**src/rtl/loader_pkg.sv**
```systemverilog
// Shared types and constants for the program loader: FSM states, frame field widths,
// checksum seed.
package loader_pkg;

  typedef enum logic [2:0] {
    S_IDLE, S_LEN_HI, S_LEN_LO, S_DATA_HI, S_DATA_LO, S_CHECK, S_DONE, S_ERROR
  } state_e;

  localparam int unsigned LEN_W     = 16;
  localparam int unsigned BYTE_W    = 8;
  localparam logic [7:0]  CSUM_INIT = 8'h00;

  function automatic logic takes_bytes(input state_e s);
    return s inside {S_LEN_HI, S_LEN_LO, S_DATA_HI, S_DATA_LO, S_CHECK};
  endfunction

endpackage

```
**src/rtl/loader_xor_acc.sv**
```systemverilog
// Running XOR of data bytes, used as the frame checksum when PROGRAM_LOADER_CHECKSUM_EN
// is defined.
module loader_xor_acc
  import loader_pkg::*;
(
  input  logic              clk_i,
  input  logic              reset_i,
  input  logic              clr_i,
  input  logic              en_i,
  input  logic [BYTE_W-1:0] d_i,
  output logic [BYTE_W-1:0] acc_o
);

  logic [BYTE_W-1:0] acc_q;

  always_ff @(posedge clk_i) begin
    if (reset_i || clr_i)
      acc_q <= CSUM_INIT;
    else if (en_i)
      acc_q <= acc_q ^ d_i;
  end

  assign acc_o = acc_q;

endmodule

```
**src/rtl/program_loader.sv**
```systemverilog
// Framed byte-stream loader that fills the 16-bit instruction memory and holds the CPU
// until the image is complete. Optional trailing XOR checksum: PROGRAM_LOADER_CHECKSUM_EN.
//   state     | meaning
//   S_IDLE    | after reset, waiting for start
//   S_LEN_HI  | expecting word-count high byte
//   S_LEN_LO  | expecting word-count low byte
//   S_DATA_HI | expecting instruction high byte
//   S_DATA_LO | expecting instruction low byte (write issued on accept)
//   S_CHECK   | expecting checksum byte
//   S_DONE    | image loaded, CPU released
//   S_ERROR   | load aborted, CPU held
module program_loader
  import loader_pkg::*;
#(
  parameter int ADDR_W = 8
) (
  input  logic              clk_i,
  input  logic              reset_i,
  input  logic              start_i,
  input  logic [7:0]        byte_in_i,
  input  logic              byte_valid_i,
  output logic              byte_ready_o,
  output logic              im_we_o,
  output logic [ADDR_W-1:0] im_addr_o,
  output logic [15:0]       im_wdata_o,
  output logic              cpu_hold_o,
  output logic              done_o,
  output logic              error_o
);

  localparam logic [LEN_W:0] CAPACITY = (LEN_W+1)'(1) << ADDR_W;

  state_e            state_q;
  logic [7:0]        len_hi_q, hi_q;
  logic [LEN_W-1:0]  rem_q;
  logic [ADDR_W-1:0] wr_ptr_q, im_addr_q;
  logic [15:0]       im_wdata_q;
  logic              im_we_q, hold_q, done_q, error_q;

  logic              accept, start_take, csum_ok;
  logic [LEN_W-1:0]  len_d;

  assign byte_ready_o = takes_bytes(state_q);
  assign accept       = byte_valid_i && byte_ready_o;
  assign start_take   = start_i && (state_q inside {S_IDLE, S_DONE, S_ERROR});
  assign len_d        = {len_hi_q, byte_in_i};

`ifdef PROGRAM_LOADER_CHECKSUM_EN
  localparam bit CSUM_EN = 1'b1;
  logic [BYTE_W-1:0] csum;

  loader_xor_acc u_xor_acc (
    .clk_i   (clk_i),
    .reset_i (reset_i),
    .clr_i   (start_take),
    .en_i    (accept && (state_q inside {S_DATA_HI, S_DATA_LO})),
    .d_i     (byte_in_i),
    .acc_o   (csum)
  );

  assign csum_ok = (csum == byte_in_i);
`else
  localparam bit CSUM_EN = 1'b0;
  assign csum_ok = 1'b0;
`endif

  always_ff @(posedge clk_i) begin
    if (reset_i) begin
      state_q    <= S_IDLE;
      len_hi_q   <= '0;
      hi_q       <= '0;
      rem_q      <= '0;
      wr_ptr_q   <= '0;
      im_addr_q  <= '0;
      im_wdata_q <= '0;
      im_we_q    <= 1'b0;
      hold_q     <= 1'b0;
      done_q     <= 1'b0;
      error_q    <= 1'b0;
    end else begin
      im_we_q <= 1'b0;
      case (state_q)
        S_IDLE, S_DONE, S_ERROR: begin
          // DONE entered from the last write raises done one cycle after that write
          if (state_q == S_DONE) begin
            done_q <= 1'b1;
            hold_q <= 1'b0;
          end
          if (start_i) begin
            state_q   <= S_LEN_HI;
            done_q    <= 1'b0;
            error_q   <= 1'b0;
            hold_q    <= 1'b1;
            wr_ptr_q  <= '0;
            im_addr_q <= '0;
          end
        end
        S_LEN_HI: if (accept) begin
          len_hi_q <= byte_in_i;
          state_q  <= S_LEN_LO;
        end
        S_LEN_LO: if (accept) begin
          rem_q <= len_d;
          if ({1'b0, len_d} > CAPACITY) begin
            state_q <= S_ERROR;
            error_q <= 1'b1;
          end else if (len_d == '0) begin
            if (CSUM_EN) begin
              state_q <= S_CHECK;
            end else begin
              state_q <= S_DONE;
              done_q  <= 1'b1;
              hold_q  <= 1'b0;
            end
          end else begin
            state_q <= S_DATA_HI;
          end
        end
        S_DATA_HI: if (accept) begin
          hi_q    <= byte_in_i;
          state_q <= S_DATA_LO;
        end
        S_DATA_LO: if (accept) begin
          im_we_q    <= 1'b1;
          im_wdata_q <= {hi_q, byte_in_i};
          im_addr_q  <= wr_ptr_q;
          wr_ptr_q   <= wr_ptr_q + ADDR_W'(1);
          rem_q      <= rem_q - LEN_W'(1);
          if (rem_q == LEN_W'(1))
            state_q <= CSUM_EN ? S_CHECK : S_DONE;
          else
            state_q <= S_DATA_HI;
        end
        S_CHECK: if (accept) begin
          if (csum_ok) begin
            state_q <= S_DONE;
            done_q  <= 1'b1;
            hold_q  <= 1'b0;
          end else begin
            state_q <= S_ERROR;
            error_q <= 1'b1;
          end
        end
        default: state_q <= S_IDLE;
      endcase
    end
  end

  assign im_we_o    = im_we_q;
  assign im_addr_o  = im_addr_q;
  assign im_wdata_o = im_wdata_q;
  assign cpu_hold_o = hold_q;
  assign done_o     = done_q;
  assign error_o    = error_q;

endmodule

```
**config.mk**
```make
export PLATFORM = asap7
export DESIGN_NAME = program_loader
export DESIGN_NICKNAME = d
export VERILOG_FILES = /design/src/rtl/loader_pkg.sv /design/src/rtl/loader_xor_acc.sv /design/src/rtl/program_loader.sv
export SDC_FILE = /design/constraint.sdc
export NUM_CORES = 1
export LEC_CHECK = 0
export ABC_AREA = 1
export BUFFER_PORTS_ARGS = -buffer_cell BUFx2_ASAP7_75t_R
export CORE_MARGIN = 0.75
export CORE_UTILIZATION = 41
export CORNER = BC
export CTS_CLUSTER_DIAMETER = 40
export DETAILED_ROUTE_END_ITERATION = 16
export GPL_ROUTABILITY_DRIVEN = 0
export SYNTH_ARGS = -nofsm -noshare
export SYNTH_HDL_FRONTEND = slang
export SYNTH_SLANG_ARGS = --single-unit
```
**constraint.sdc**
```tcl
# times in ps, capacitances in fF
create_clock -name clk_i -period 205 [get_ports clk_i]
set_input_delay 10.25 -clock clk_i [delete_from_list [all_inputs] [get_ports clk_i]]
set_output_delay 10.25 -clock clk_i [all_outputs]
set_load 1 [all_outputs]
```
== Yosys cells after proc, flatten, opt, wreduce, memory -nomap -nowiden ==
Cells that the tools add are included.
Word-level totals
  word-level logic and storage cells: 87
  latch bits: 0
  output and inout port bits: 29
  bits in writable memories: 0
  register bits after elaboration: 71
  bits of input ports: 12
  memories: 0
  ROM bits: 0
Operators by class
  $mul: 0
  reductions and logical operators: 18
  multiplexer cells: 36
  divide/modulo/power cells: 0
  magnitude comparators: 1
  equality and inequality tests: 18
  bitwise gates (word level): 1
  shift operators: 0
  add/subtract/negate cells: 2
Operators with widths (number)
  two-way mux 16 bit: 2
  one-hot mux 16 bit (2 select lines): 1
  one-hot mux 8 bit (2 select lines): 2
  two-way mux 3 bit: 9
  two-way mux 8 bit: 3
  one-hot mux 3 bit (6 select lines): 1
  == test 16 x 1 -> 1 bit (second input constant): 1
  > comparator 16 x 9 -> 1 bit (second input constant): 1
  logical NOT 16 bit: 1
  subtractor 16 x 1 -> 16 bit (second input constant): 1
  two-way mux 1 bit: 15
  inequality test 2 bit (second input constant): 7
  == test 3 bit (second input constant): 4
  AND reduction 5 bit: 2
  adder 8 x 1 -> 8 bit (second input constant): 1
  == test 3 x 2 -> 1 bit (second input constant): 2
  AND reduction 2 bit: 3
  AND reduction 3 bit: 2
  AND reduction 6 bit: 1
  nonzero test 2 bit: 3
  nonzero test 5 bit: 1
  inequality test 2 x 1 -> 1 bit (second input constant): 2
  one-hot mux 1 bit (2 select lines): 2
  == test 3 x 1 -> 1 bit (second input constant): 1
  other kinds (8): 8

== Logic depth before layout (Yosys ltp) ==
Gate-level depths: netlist (run 1).
  depth after elaboration: 5
  gate-level depth with buffers: 10
  depth with buffers taken out: 9

== Least setup slack after synthesis (run 1) ==
No wires, ideal clock.
  path kind: register -> register
  from: register state_q[2]
  to: register im_addr_q[6], in the netlist im_addr_o[6]
  setup time: 15.1 ps
  arrival: 184.3 ps
  buffers on the path: 1
  setup slack: 5.6 ps
  period minus slack after synthesis: 199.4 ps
  cell stages (with the launch flop): 8
  cell sequence: DFFHQNx1 -> XOR2x2 -> NOR2x2 -> NAND2x2 -> NAND2x2 -> BUFx6f -> OAI22x1 -> AND2x2
On the way
  cells in the longest elaborated chain, start to end: 5
RTL lines
  start, declared: RTL line program_loader.sv:33  | state_e state_q;
  start signal, assigned: RTL line program_loader.sv:130  | state_q <= CSUM_EN ? S_CHECK : S_DONE;
  == test 3 x 1 -> 1 bit, or another cell as far along: RTL line loader_pkg.sv:14  | return s inside {S_LEN_HI, S_LEN_LO, S_DATA_HI, S_DATA_LO, S_CHECK};
  nonzero test 5 bit: RTL line loader_pkg.sv:14
  logical AND 1 bit: RTL line program_loader.sv:44  | assign accept = byte_valid_i && byte_ready_o;
  inequality test 2 bit (no line)
  AND reduction 3 bit (no line)
  end signal, assigned: RTL line program_loader.sv:126  | im_addr_q <= wr_ptr_q;
  end, declared: RTL line program_loader.sv:36  | logic [ADDR_W-1:0] wr_ptr_q, im_addr_q;
Several ways; a longest one is shown, not always the timed one.
A chain may end at the register's enable or synchronous reset.

== Final worst setup path (run 1) ==
  from: register state_q[2]
  to: output byte_ready_o
On the way
  cells in the longest elaborated chain, start to end: 2
RTL lines
  == test 3 x 1 -> 1 bit, or another cell as far along: RTL line loader_pkg.sv:14
  nonzero test 5 bit (*): RTL line loader_pkg.sv:14
  end, declared: RTL line program_loader.sv:22  | output logic byte_ready_o,
Mark *: on every way between the ends. The rest lies on a longest branch, timed or not.

==> results.txt, run 1 <==
die extent in x: 13.1 µm
core area: 131 µm²
worst reg-to-reg setup slack: 10 ps
Switch Pwr: 1.07 mW
P_int: 1.49 mW
Final Cell Area: 65.5 µm²
CP startpoint: state_q[2]
Syn Inst Count: 448
Leakage: 43.1 nW
share of layout cells above drive strength 1: 38.6%
Clk network pwr share: 15.2%
pre-CTS setup slack: -1.48 ps
FILL cells: 708
Yosys warning total: 1
H-tree depth: 3
max-slew violations: 0
Clk Latency, worst-skew pair: 48 ps
VDD IR-drop max: 0.00755 V
hold_sp: reset_i
RSZ-0062 raised after global routing: no
slew of the pin with the lowest slew margin: 86.5 ps
initial core utilization: 42.1%
clock skew: 3.12 ps
Hold Path Class: input pin to flop
DR vias/cell: 6.42
DRC: 0
Ant. Diodes: 0
Logic pwr share: 55.3%
Die H: 13.1 µm
io pins: 41
routed wire length: 1050 µm
period utilization: 96.7%
largest net degree at the start of global routing: 25
switching share of power: 41.8%
syn nets: 460
Seq cells post-synth: 71
num rows: 42
WP data required: 195 ps
Cell Area, Synth: 55.2 µm²
crit path time final: 198 ps
# port buffers: 40
Die ar.: 172 µm²
Nets: 544
vias in the first global route: 3763
Crit Reg-Reg Startpoint: state_q[1]
first-pass detailed-route iteration total: 2
Worst path depth: 5
CTS Sinks: 71
status: complete, no violations
crit-path leading delay family: flip-flops
arrival time at the worst endpoint: 188 ps
clock root cell: BUFx4
Setup crit end: byte_ready_o
Routed Antenna Nets: 0
WL per Instance: 1.70 µm
Worst Reg-to-Reg Cells: 9
Critical path buffers and inverters: 3
Critical Path, Cell by Cell: XOR2x2 -> NOR2x2 -> BUFx3 -> INVx1 -> BUFx2
Seq pwr share: 29.4%
via count: 3980
GR Overflow Total: 0
average size of a mapped cell: 0.123 µm²
initial DRC count: 41
CTS tree: done
Final Hold Violating Endpoints: 0
critical path peak fanout: 4
gr usage total: 8.17%
global-route wire length before repair: 1740 µm
Critical Path Max Stage Delay: 49 ps
dpl hpwl: 766 µm
Power Dens Cells: 39100 nW/µm²
Area Growth Syn to Fin: 18.6%
count of cell types in the netlist: 30
max_slew headroom: 73.0%
Critical R2R Capture: wr_ptr_q[0]
placement-stage cell area: 61.1 µm²
Max Freq: 5040 MHz
Setup Viol. Count Final: 0
Critical Path Sink Type: output port
Hold WS: 3.57 ps
Final Util: 50.0%
total CTS buffers: 9
Final WS setup: 6.69 ps
worst-case clock buffer depth: 2
Setup CP Type: flop to output port
Seq/Total Area, Yosys: 37.5%
CTS clk-pin slew, worst paths: 18 ps
max_cap viols: 0
slowest CP cell: DFFHQNx2
critical path launch point type: flop
-- flip-flops by register name, indices dropped and copies added, names as in the netlist --
name,flops
hi_q,8
cpu_hold_o,1
im_we_o,1
wr_ptr_q,8
im_wdata_o,16
len_hi_q,8
rem_q,16
error_o,1
state_q,3
im_addr_o,8
done_o,1
-- Yosys cell counts (all sizes together) --
cell type | count | share of area [%]
AND2 | 19 | 3.0
AND3 | 12 | 1.9
AND4 | 2 | 0.37
AO21 | 13 | 2.1
AO22 | 1 | 0.24
AOI21 | 26 | 5.5
AOI211 | 3 | 0.95
AOI22 | 5 | 1.3
BUF | 20 | 3.0
DFFHQN | 71 | 37
INV | 73 | 6.0
NAND2 | 59 | 9.7
NAND3 | 3 | 0.87
NOR2 | 38 | 6.4
NOR3 | 2 | 0.58
OA21 | 43 | 7.9
OA211 | 18 | 3.8
OAI21 | 22 | 4.6
OAI22 | 5 | 1.3
OR2 | 2 | 0.32
OR4 | 3 | 0.55
OR5 | 4 | 0.84
XOR2 | 4 | 1.2
-- logic make-up (layout without fill, tap and decap cells) --
logic type	Yosys count	after routing	synth area share, %
AOI/OAI and AO/OA	136	136	27.8
DFF	71	71	37.5
buffers and inverters	93	181	9.00
and+or+nand+nor	144	144	24.6
xor gates and xnor gates	4	4	1.16
-- area by class of cell --
class / count / area, µm² / share of cell area, %
well taps: 84 / 2.45 / 3.74
multi-input cells: 284 / 29.5 / 45.1
clock inverters: 4 / 0.321 / 0.490
repair buffers: 93 / 7.68 / 11.7
flip-flops and latches: 71 / 20.7 / 31.6
clock buffers: 11 / 1.47 / 2.25
inverters: 73 / 3.31 / 5.05
-- what timing repair did --
action / 4_1_cts / 5_1_grt
pin swaps: 0 / 2
endpoints found under the hold margin: 31 / 0
resized for setup: 1 / 2
endpoints found under the setup margin: 1 / 5
hold buffers: 23 / 0
setup buffers: 0 / 9
-- per-stage QoR --
stage	TNS [ps]	std cells	total power, mW
finish	0	620	2.56
global route	0	620	2.66
CTS	0	611	2.52
detailed placement	-1.48	573	2.12
global placement	0	573	2.12
floorplan	0	448	1.93
-- power by group through the flow --
stage	sequential [mW]	clock (mW)	combinational (mW)
after detailed placement	0.778	0	1.35
after global routing	0.759	0.411	1.49
after CTS	0.758	0.396	1.36
after global placement	0.776	0	1.34
after floorplan	0.778	0	1.15
final	0.754	0.390	1.42
-- tightest hold or removal path, stage by stage --
cell and delay, ps:
BUFx2 10, BUFx2 13, BUFx3 21, AOI21x1 9
-- layer usage --
| metal | vias to the layer above | GRT usage (%) | routed length [µm] |
|---|---|---|---|
| M1 | 1628 | - | - |
| M2 | 2144 | 19.0 | 452 |
| M3 | 171 | 15.8 | 499 |
| M4 | 37 | 2.98 | 75 |
| M5 | 0 | 2.06 | 24 |
| M6 | 0 | 0 | 0 |
| M7 | - | 0 | 0 |
-- worst min path at each step --
stage,end,cells after the start
floorplan,rem_q[1],2
global placement,im_wdata_o[3],2
detailed placement,im_wdata_o[3],2
CTS,rem_q[10],4
global route,rem_q[12],4
finish,rem_q[12],4
-- cells in the final DEF (no fill, tap or decap) --
| cell | synthesis | routed |
|---|---|---|
| INVx4 | 0 | 1 |
| BUFx24 | 0 | 1 |
| BUFx4 | 0 | 9 |
| OAI21x1 | 22 | 22 |
| AOI21x1 | 26 | 26 |
| XOR2x2 | 4 | 4 |
| AND2x2 | 19 | 19 |
| AOI211x1 | 3 | 3 |
| OA21x2 | 43 | 43 |
| AND4x1 | 2 | 2 |
| BUFx2 | 15 | 63 |
| OR2x2 | 2 | 2 |
| DFFHQNx1 | 71 | 69 |
| BUFx6f | 2 | 8 |
| BUFx3 | 2 | 22 |
| NOR3x1 | 2 | 2 |
| INVx1 | 69 | 69 |
| AOI22x1 | 5 | 5 |
| OR5x1 | 4 | 4 |
| INVx2 | 1 | 1 |
| AO21x1 | 13 | 13 |
| AND3x1 | 12 | 12 |
| OA211x2 | 18 | 18 |
| DFFHQNx2 | 0 | 2 |
| NAND2x2 | 3 | 3 |
| NOR2x2 | 4 | 4 |
| INVx5 | 0 | 1 |
| OR4x1 | 3 | 3 |
| BUFx4f | 1 | 1 |
| NAND2x1 | 56 | 56 |
| NAND3x1 | 3 | 3 |
| INVx3 | 3 | 5 |
| NOR2x1 | 34 | 34 |
| AO22x1 | 1 | 1 |
| OAI22x1 | 5 | 5 |
Note: power is estimated with default switching activity, not from simulation.
==> run 2, diff against run 1 <==
--- a/config.mk
+++ b/config.mk
@@ -8,7 +8,7 @@
 export ABC_AREA = 1
 export BUFFER_PORTS_ARGS = -buffer_cell BUFx2_ASAP7_75t_R
 export CORE_MARGIN = 0.75
-export CORE_UTILIZATION = 41
+export CORE_UTILIZATION = 40
 export CORNER = BC
 export CTS_CLUSTER_DIAMETER = 40
 export DETAILED_ROUTE_END_ITERATION = 16
==> run 2 against run 1 <==
Effect of this change: sequential share of layout area up 0.18 points; sequential power about the same; die area increased by 2.2%; clock skew increased by 0.43 ps; via count shrank 1.9%; largest power group unchanged; fmax fell by 0.29%; utilization fell by 2.1 points; wire length shrank 0.48%; register-to-register slack lost 3 ps.
==> results.txt, run 2 (synthesized netlist as in run 1, its figures left out) <==
status: complete, no violations
dpl hpwl: 770 µm (+0.52%)
share of layout cells above drive strength 1: 38.1% (-0.51 points)
Final WS setup: 6.11 ps (-0.577 ps)
routed wire length: 1050 µm (-0.48%)
slew of the pin with the lowest slew margin: 81.1 ps (-5.47 ps)
vias in the first global route: 3732 (-0.82%)
WL per Instance: 1.70 µm (+0.17%)
worst reg-to-reg setup slack: 6 ps (-3 ps)
max-slew violations: 0 (unchanged)
M2 wire length: 455 µm (+0.66%)
slowest CP cell: DFFHQNx2
initial DRC count: 84 (+100%)
clock root cell: BUFx4
clock skew: 3.55 ps (+0.431 ps)
io pins: 41 (unchanged)
DRC: 0 (unchanged)
CTS Sinks: 71 (unchanged)
die extent in x: 13.2 µm (+1.1%)
WP data required: 240 ps (+45 ps)
Nets: 537 (-1.3%)
Routed Antenna Nets: 0 (unchanged)
pre-CTS setup slack: 1.74 ps (+3.23 ps)
most frequent cells in the layout: 69 x DFFHQNx1, 68 x INVx1, 65 x BUFx2, 56 x NAND2x1, 43 x OA21x2
GR Overflow Total: 0 (unchanged)
critical path launch point type: flop
CTS tree: done
M4 wire len: 75 µm (unchanged)
num rows: 43 (+2.4%)
Area Growth Syn to Fin: 18.0%
placement-stage cell area: 61.3 µm² (+0.38%)
largest net degree at the start of global routing: 25 (unchanged)
crit-path leading delay family: flip-flops
RSZ-0062 raised after global routing: no
arrival time at the worst endpoint: 234 ps (+46 ps)
Critical Path, Cell by Cell: XOR2x2 -> NAND2x1 -> NOR2x1 -> INVx4 -> AOI21x1 -> OR2x2 -> AOI21x1
critical path's most frequent cell: AOI21x1
Die ar.: 176 µm² (+2.2%)
core area: 136 µm² (+3.8%)
VDD IR-drop max: 0.00992 V (+31%)
Power Dens Cells: 39400 nW/µm² (+0.79%)
DR vias/cell: 6.34 (-1.3%)
Final Util: 47.9% (-2.1 points)
max_slew headroom: 74.7% (+1.7 points)
M3 wire len: 484 µm (-3.0%)
critical path peak fanout: 18 (+14)
max_cap viols: 0 (unchanged)
Hold Path Class: input pin to flop
H-tree depth: 3 (unchanged)
Max Freq: 5030 MHz (-0.29%)
gr usage total: 7.85% (-0.32 points)
# port buffers: 40 (unchanged)
Critical Path Sink Type: flop
Power, Total: 2.57 mW (+0.21%)
Hold WS: 6.57 ps (+3.00 ps)
Non-Filler Instances: 616 (-0.65%)
Critical Path Max Stage Delay: 53 ps (+4 ps)
Clk Latency, worst-skew pair: 47 ps (about the same)
Setup TNS Final: 0 ps (unchanged)
global-route wire length before repair: 1760 µm (+1.5%)
Setup Viol. Count Final: 0 (unchanged)
via count: 3904 (-1.9%)
Setup CP Type: flop to flop
Critical path buffers and inverters: 1 (-2)
Leakage: 42.3 nW (-1.9%)
most common cell after layout, fill and taps aside: DFFHQNx1
Final Cell Area: 65.1 µm² (-0.58%)
crit path time final: 199 ps (+0.577 ps)
total CTS buffers: 9 (unchanged)
Final Hold Violating Endpoints: 0 (unchanged)
first-pass detailed-route iteration total: 3 (+1)
DP Cell Count: 577 (+0.70%)
CTS clk-pin slew, worst paths: 18 ps (about the same)
Die H: 13.2 µm (+1.1%)
period utilization: 97.0% (+0.28 points)
initial core utilization: 40.6% (-1.5 points)
worst-case clock buffer depth: 2 (unchanged)
Ant. Diodes: 0 (unchanged)
## run 2: cell types whose count changed in the layout (fill, tap and decap cells not counted)
cell,change
INVx3,-2
BUFx6f,-1
BUFx12,+1
BUFx3,-5
BUFx2,+2
INVx2,+1
INVx1,-1
INVx5,-1
## run 2: report_power, final
group / internal, mW / switching [mW]
Combinational: 0.585 / 0.800
Clock: 0.235 / 0.190
Sequential: 0.689 / 0.0681
Total: 1.51 / 1.06
## run 2: tightest hold or removal path, stage by stage
cell,delay (ps)
BUFx2,11
BUFx2,14
BUFx2,14
OA21x2,16
## run 2: metal layers
layer  share of wire [%]  track usage [%]  vias to the layer above
M5                   3.1             2.99                        0
M4                   7.2             2.13                       40
M3                    46             14.7                      176
M1                     -                -                     1615
M7                     0                0                        -
M2                    43             18.7                     2073
M6                     0                0                        0
## run 2: cell type report
| class | instances | area [µm²] |
|---|---|---|
| Clock inverter | 1 | 0.0729 |
| Fill cell | 728 | 70.9 |
| Sequential cell | 71 | 20.7 |
| Inverter | 73 | 3.32 |
| Clock buffer | 15 | 1.92 |
| Tap cell | 86 | 2.51 |
| Timing Repair Buffer | 86 | 7.03 |
| Multi-Input combinational cell | 284 | 29.5 |
## run 2: worst paths after layout
path / end / depth (start not counted) / from
setup reg to reg: rem_q[10] / 7 / state_q[1]
setup / recovery: rem_q[10] / 7 / state_q[1]
hold reg to reg: error_o / 1 / error_o
hold / removal: im_wdata_o[7] / 4 / byte_in_i[7]
## run 2: timing repair
item | 4_1_cts | 5_1_grt
endpoints found under the setup margin | 1 | 3
setup buffers | 0 | 1
gates cloned | 0 | 0
pin swaps | 0 | 1
resized for setup | 1 | 5
hold buffers | 21 | 1
hold endpoints to repair | 30 | 1
==> run 3, diff against run 2 <==
--- a/config.mk
+++ b/config.mk
@@ -15,4 +15,6 @@
 export GPL_ROUTABILITY_DRIVEN = 0
 export SYNTH_ARGS = -nofsm -noshare
 export SYNTH_HDL_FRONTEND = slang
+export SYNTH_HIERARCHICAL = 1
+export SYNTH_MINIMUM_KEEP_SIZE = 0
 export SYNTH_SLANG_ARGS = --single-unit
==> constraint.sdc (replaced) <==
# times in ps, capacitances in fF
create_clock -name clk_i -period 235 [get_ports clk_i]
set_input_delay 11.75 -clock clk_i [delete_from_list [all_inputs] [get_ports clk_i]]
set_output_delay 11.75 -clock clk_i [all_outputs]
set_load 1 [all_outputs]
==> run 3 against run 2 <==
Effect of this change: total power fell by 15%; hold slack got worse by 2.4 ps; non-clock buffer count decreased by 8; critical path depth stayed put; clock skew shrank 0.79 ps; utilization decreased by 0.86 points; sequential share of layout area up 0.53 points; synthesized cell count is the same; area after synthesis did not move; highest routed layer unchanged.
==> results.txt, run 3 <==
status: complete, no violations
CTS Sinks: 71 (unchanged)
placement-stage cell area: 60.2 µm² (-1.9%)
count of cell types in the netlist: 30 (unchanged)
DRC: 0 (unchanged)
Worst Reg-to-Reg Cells: 7 (unchanged)
via count: 3867 (-0.95%)
Critical Path, Cell by Cell: XOR2x2 -> NOR2x2 -> NAND2x2 -> NAND2x2 -> INVx2 -> OAI21x1 -> AND3x1
H-tree depth: 3 (unchanged)
Setup TNS Final: 0 ps (unchanged)
clock skew: 2.76 ps (-0.788 ps)
critical path peak fanout: 9 (-9)
worst-case clock buffer depth: 2 (unchanged)
Max Freq: 4610 MHz (-8.3%)
RSZ-0062 raised after global routing: no
Yosys warning total: 32 (+31)
Clk Latency, worst-skew pair: 48 ps (about the same)
CTS clk-pin slew, worst paths: 18 ps (about the same)
Seq pwr share: 31.0% (+1.5 points)
max_cap viols: 0 (unchanged)
P_int: 1.26 mW (-17%)
vias in the first global route: 3689 (-1.2%)
most frequent cells in the layout: 71 x DFFHQNx1, 69 x INVx1, 65 x BUFx2, 56 x NAND2x1, 43 x OA21x2
clock root cell: BUFx4
Setup Viol. Count Final: 0 (unchanged)
Logic pwr share: 51.8% (-2.2 points)
dpl hpwl: 746 µm (-3.1%)
Crit Reg-Reg Startpoint: state_q[2]
share of layout cells above drive strength 1: 36.6% (-1.5 points)
Final Hold Violating Endpoints: 0 (unchanged)
arrival time at the worst endpoint: 256 ps (+22 ps)
global-route wire length before repair: 1680 µm (-5.0%)
Switch Pwr: 0.913 mW (-14%)
initial core utilization: 40.6% (unchanged)
Leakage: 40.7 nW (-3.8%)
crit path time final: 217 ps (+17.9 ps)
largest net degree at the start of global routing: 28 (+12%)
syn nets: 460 (unchanged)
Die H: 13.2 µm (unchanged)
Routed Antenna Nets: 0 (unchanged)
Power Dens Cells: 33900 nW/µm² (-14%)
num rows: 43 (unchanged)
# port buffers: 40 (unchanged)
Clk network pwr share: 17.2% (+0.7 points)
Setup crit end: wr_ptr_q[6]
Ant. Diodes: 0 (unchanged)
top_reg_cell synth: DFFHQNx1
initial DRC count: 35 (-58%)
# Post-CTS Setup Buffers: 0 (unchanged)
Die ar.: 176 µm² (unchanged)
Synth top area share: 37.5% (unchanged)
CP startpoint: state_q[2]
WP data required: 274 ps (+34 ps)
Yosys top cell by area: DFFHQNx1
Hold Path Class: input pin to flop
worst reg-to-reg setup slack: 18 ps (+12 ps)
first-pass detailed-route iteration total: 3 (unchanged)
Setup CP Type: flop to flop
total CTS buffers: 9 (unchanged)
average size of a mapped cell: 0.123 µm² (unchanged)
gr usage total: 7.45% (-0.40 points)
DR vias/cell: 6.36 (+0.36%)
critical path's most frequent cell: NAND2x2
routed wire length: 1020 µm (-2.6%)
Seq/Total Area, Yosys: 37.5% (unchanged)
Area Growth Syn to Fin: 15.8%
period utilization: 92.3% (-4.8 points)
Cell Area, Synth: 55.2 µm² (unchanged)
most common cell after layout, fill and taps aside: DFFHQNx1
Nets: 529 (-1.5%)
slew of the pin with the lowest slew margin: 67.8 ps (-13.3 ps)
CTS tree: done
VDD IR-drop max: 0.00712 V (-28%)
Seq cells post-synth: 71 (unchanged)
crit-path leading delay family: simple AND/OR/NAND/NOR gates
most frequent cells after synthesis: 71 x DFFHQNx1, 69 x INVx1, 56 x NAND2x1, 43 x OA21x2, 34 x NOR2x1
die extent in x: 13.2 µm (unchanged)
GR Overflow Total: 0 (unchanged)
Final Cell Area: 64.0 µm² (-1.8%)
most common cell in the netlist: DFFHQNx1
Critical R2R Capture: wr_ptr_q[6]
ranking of synthesized cells by area: DFFHQNx1 37%, NAND2x1 8.9%, OA21x2 7.9%, AOI21x1 5.5%, INVx1 5.5%
max-slew violations: 0 (unchanged)
WL per Instance: 1.68 µm (-1.3%)
Syn Inst Count: 448 (unchanged)
asr flop ratio synth: 0% (unchanged)
switching share of power: 42.1% (+0.87 points)
max_slew headroom: 78.8% (+4.1 points)
core area: 136 µm² (unchanged)
critical path launch point type: flop
Critical path buffers and inverters: 1 (unchanged)
Critical Path Max Stage Delay: 58 ps (+4 ps)
Worst path depth: 7 (unchanged)
io pins: 41 (unchanged)
slowest CP cell: DFFHQNx1
Critical Path Sink Type: flop
run 3: cell types whose count changed in the layout (fill, tap and decap cells not counted):
cell      previous run  this run
BUFx3               17        14
INVx4                1         0
INVx1               68        69
BUFx6f               7         0
INVx5                0         1
INVx3                3         5
DFFHQNx2             2         0
INVx2                2         1
DFFHQNx1            69        71
run 3: power groups by stage:
stage | sequential (mW) | combinational [mW] | clock (mW)
final | 0.672 | 1.12 | 0.373
after global routing | 0.678 | 1.18 | 0.391
after CTS | 0.673 | 1.13 | 0.378
after detailed placement | 0.691 | 1.11 | 0
after global placement | 0.691 | 1.11 | 0
after floorplan | 0.678 | 1.00 | 0
run 3: through the flow:
step | util [%] | total power [mW] | setup slack (ps) | hold WS, ps | std cells
global route | 47.0 | 2.25 | 8.56 | 4.21 | 608
floorplan | - | 1.68 | 35.6 | 16.6 | 448
CTS | 46.9 | 2.18 | 18.2 | 1.05 | 605
global placement | 44.2 | 1.80 | 21.2 | 33.1 | 568
finish | 47.0 | 2.17 | 18.2 | 4.21 | 608
detailed placement | 44.2 | 1.81 | 16.1 | 32.9 | 568
run 3: layout make-up:
cell class / count / area (µm²)
clock inverters: 3 / 0.248
clock buffers: 13 / 1.78
flip-flops and latches: 71 / 20.7
repair buffers: 78 / 5.89
fillers: 762 / 72.1
well taps: 86 / 2.51
multi-input cells: 284 / 29.5
inverters: 73 / 3.30
run 3: what timing repair did:
item	4_1_cts	5_1_grt
hold buffers	21	3
gates resized for setup	0	0
endpoints found under the hold margin	33	3
setup endpoints to repair	0	0
run 3: worst min-delay path by stage:
stage / from / endpoint / slack (ps) / cells after the start
3_5_place_dp: byte_in_i[7] / im_wdata_o[7] / 33 / 2
5_1_grt: byte_in_i[5] / im_wdata_o[5] / 4 / 4
6_report: reset_i / wr_ptr_q[0] / 4 / 4
3_3_place_gp: byte_in_i[7] / im_wdata_o[7] / 33 / 2
2_1_floorplan: reset_i / rem_q[1] / 17 / 2
4_1_cts: byte_in_i[1] / len_hi_q[1] / 1 / 3
run 3: cells by family after synthesis:
| group | after synthesis | synth area share, % |
|---|---|---|
| AOI/OAI and AO/OA | 136 | 27.8 |
| xor gates and xnor gates | 4 | 1.16 |
| buffers and inverters | 93 | 9.00 |
| DFF | 71 | 37.5 |
| and+or+nand+nor | 144 | 24.6 |
run 3: routing by layer:
layer	GRT usage [%]	vias to the layer above	share of wire [%]	routed length, µm
M5	3.01	0	3.5	36
M6	0	0	0	0
M3	14.2	124	47	477
M7	0	-	0	0
M1	-	1599	-	-
M4	2.10	42	5.7	58
M2	17.2	2102	44	448
run 3: worst reg2reg max path, stage by stage, from the launching register on:
cell	delay [ps]
DFFHQNx1	58
XOR2x2	38
NOR2x2	18
NAND2x2	19
NAND2x2	26
INVx2	20
OAI21x1	12
AND3x1	19
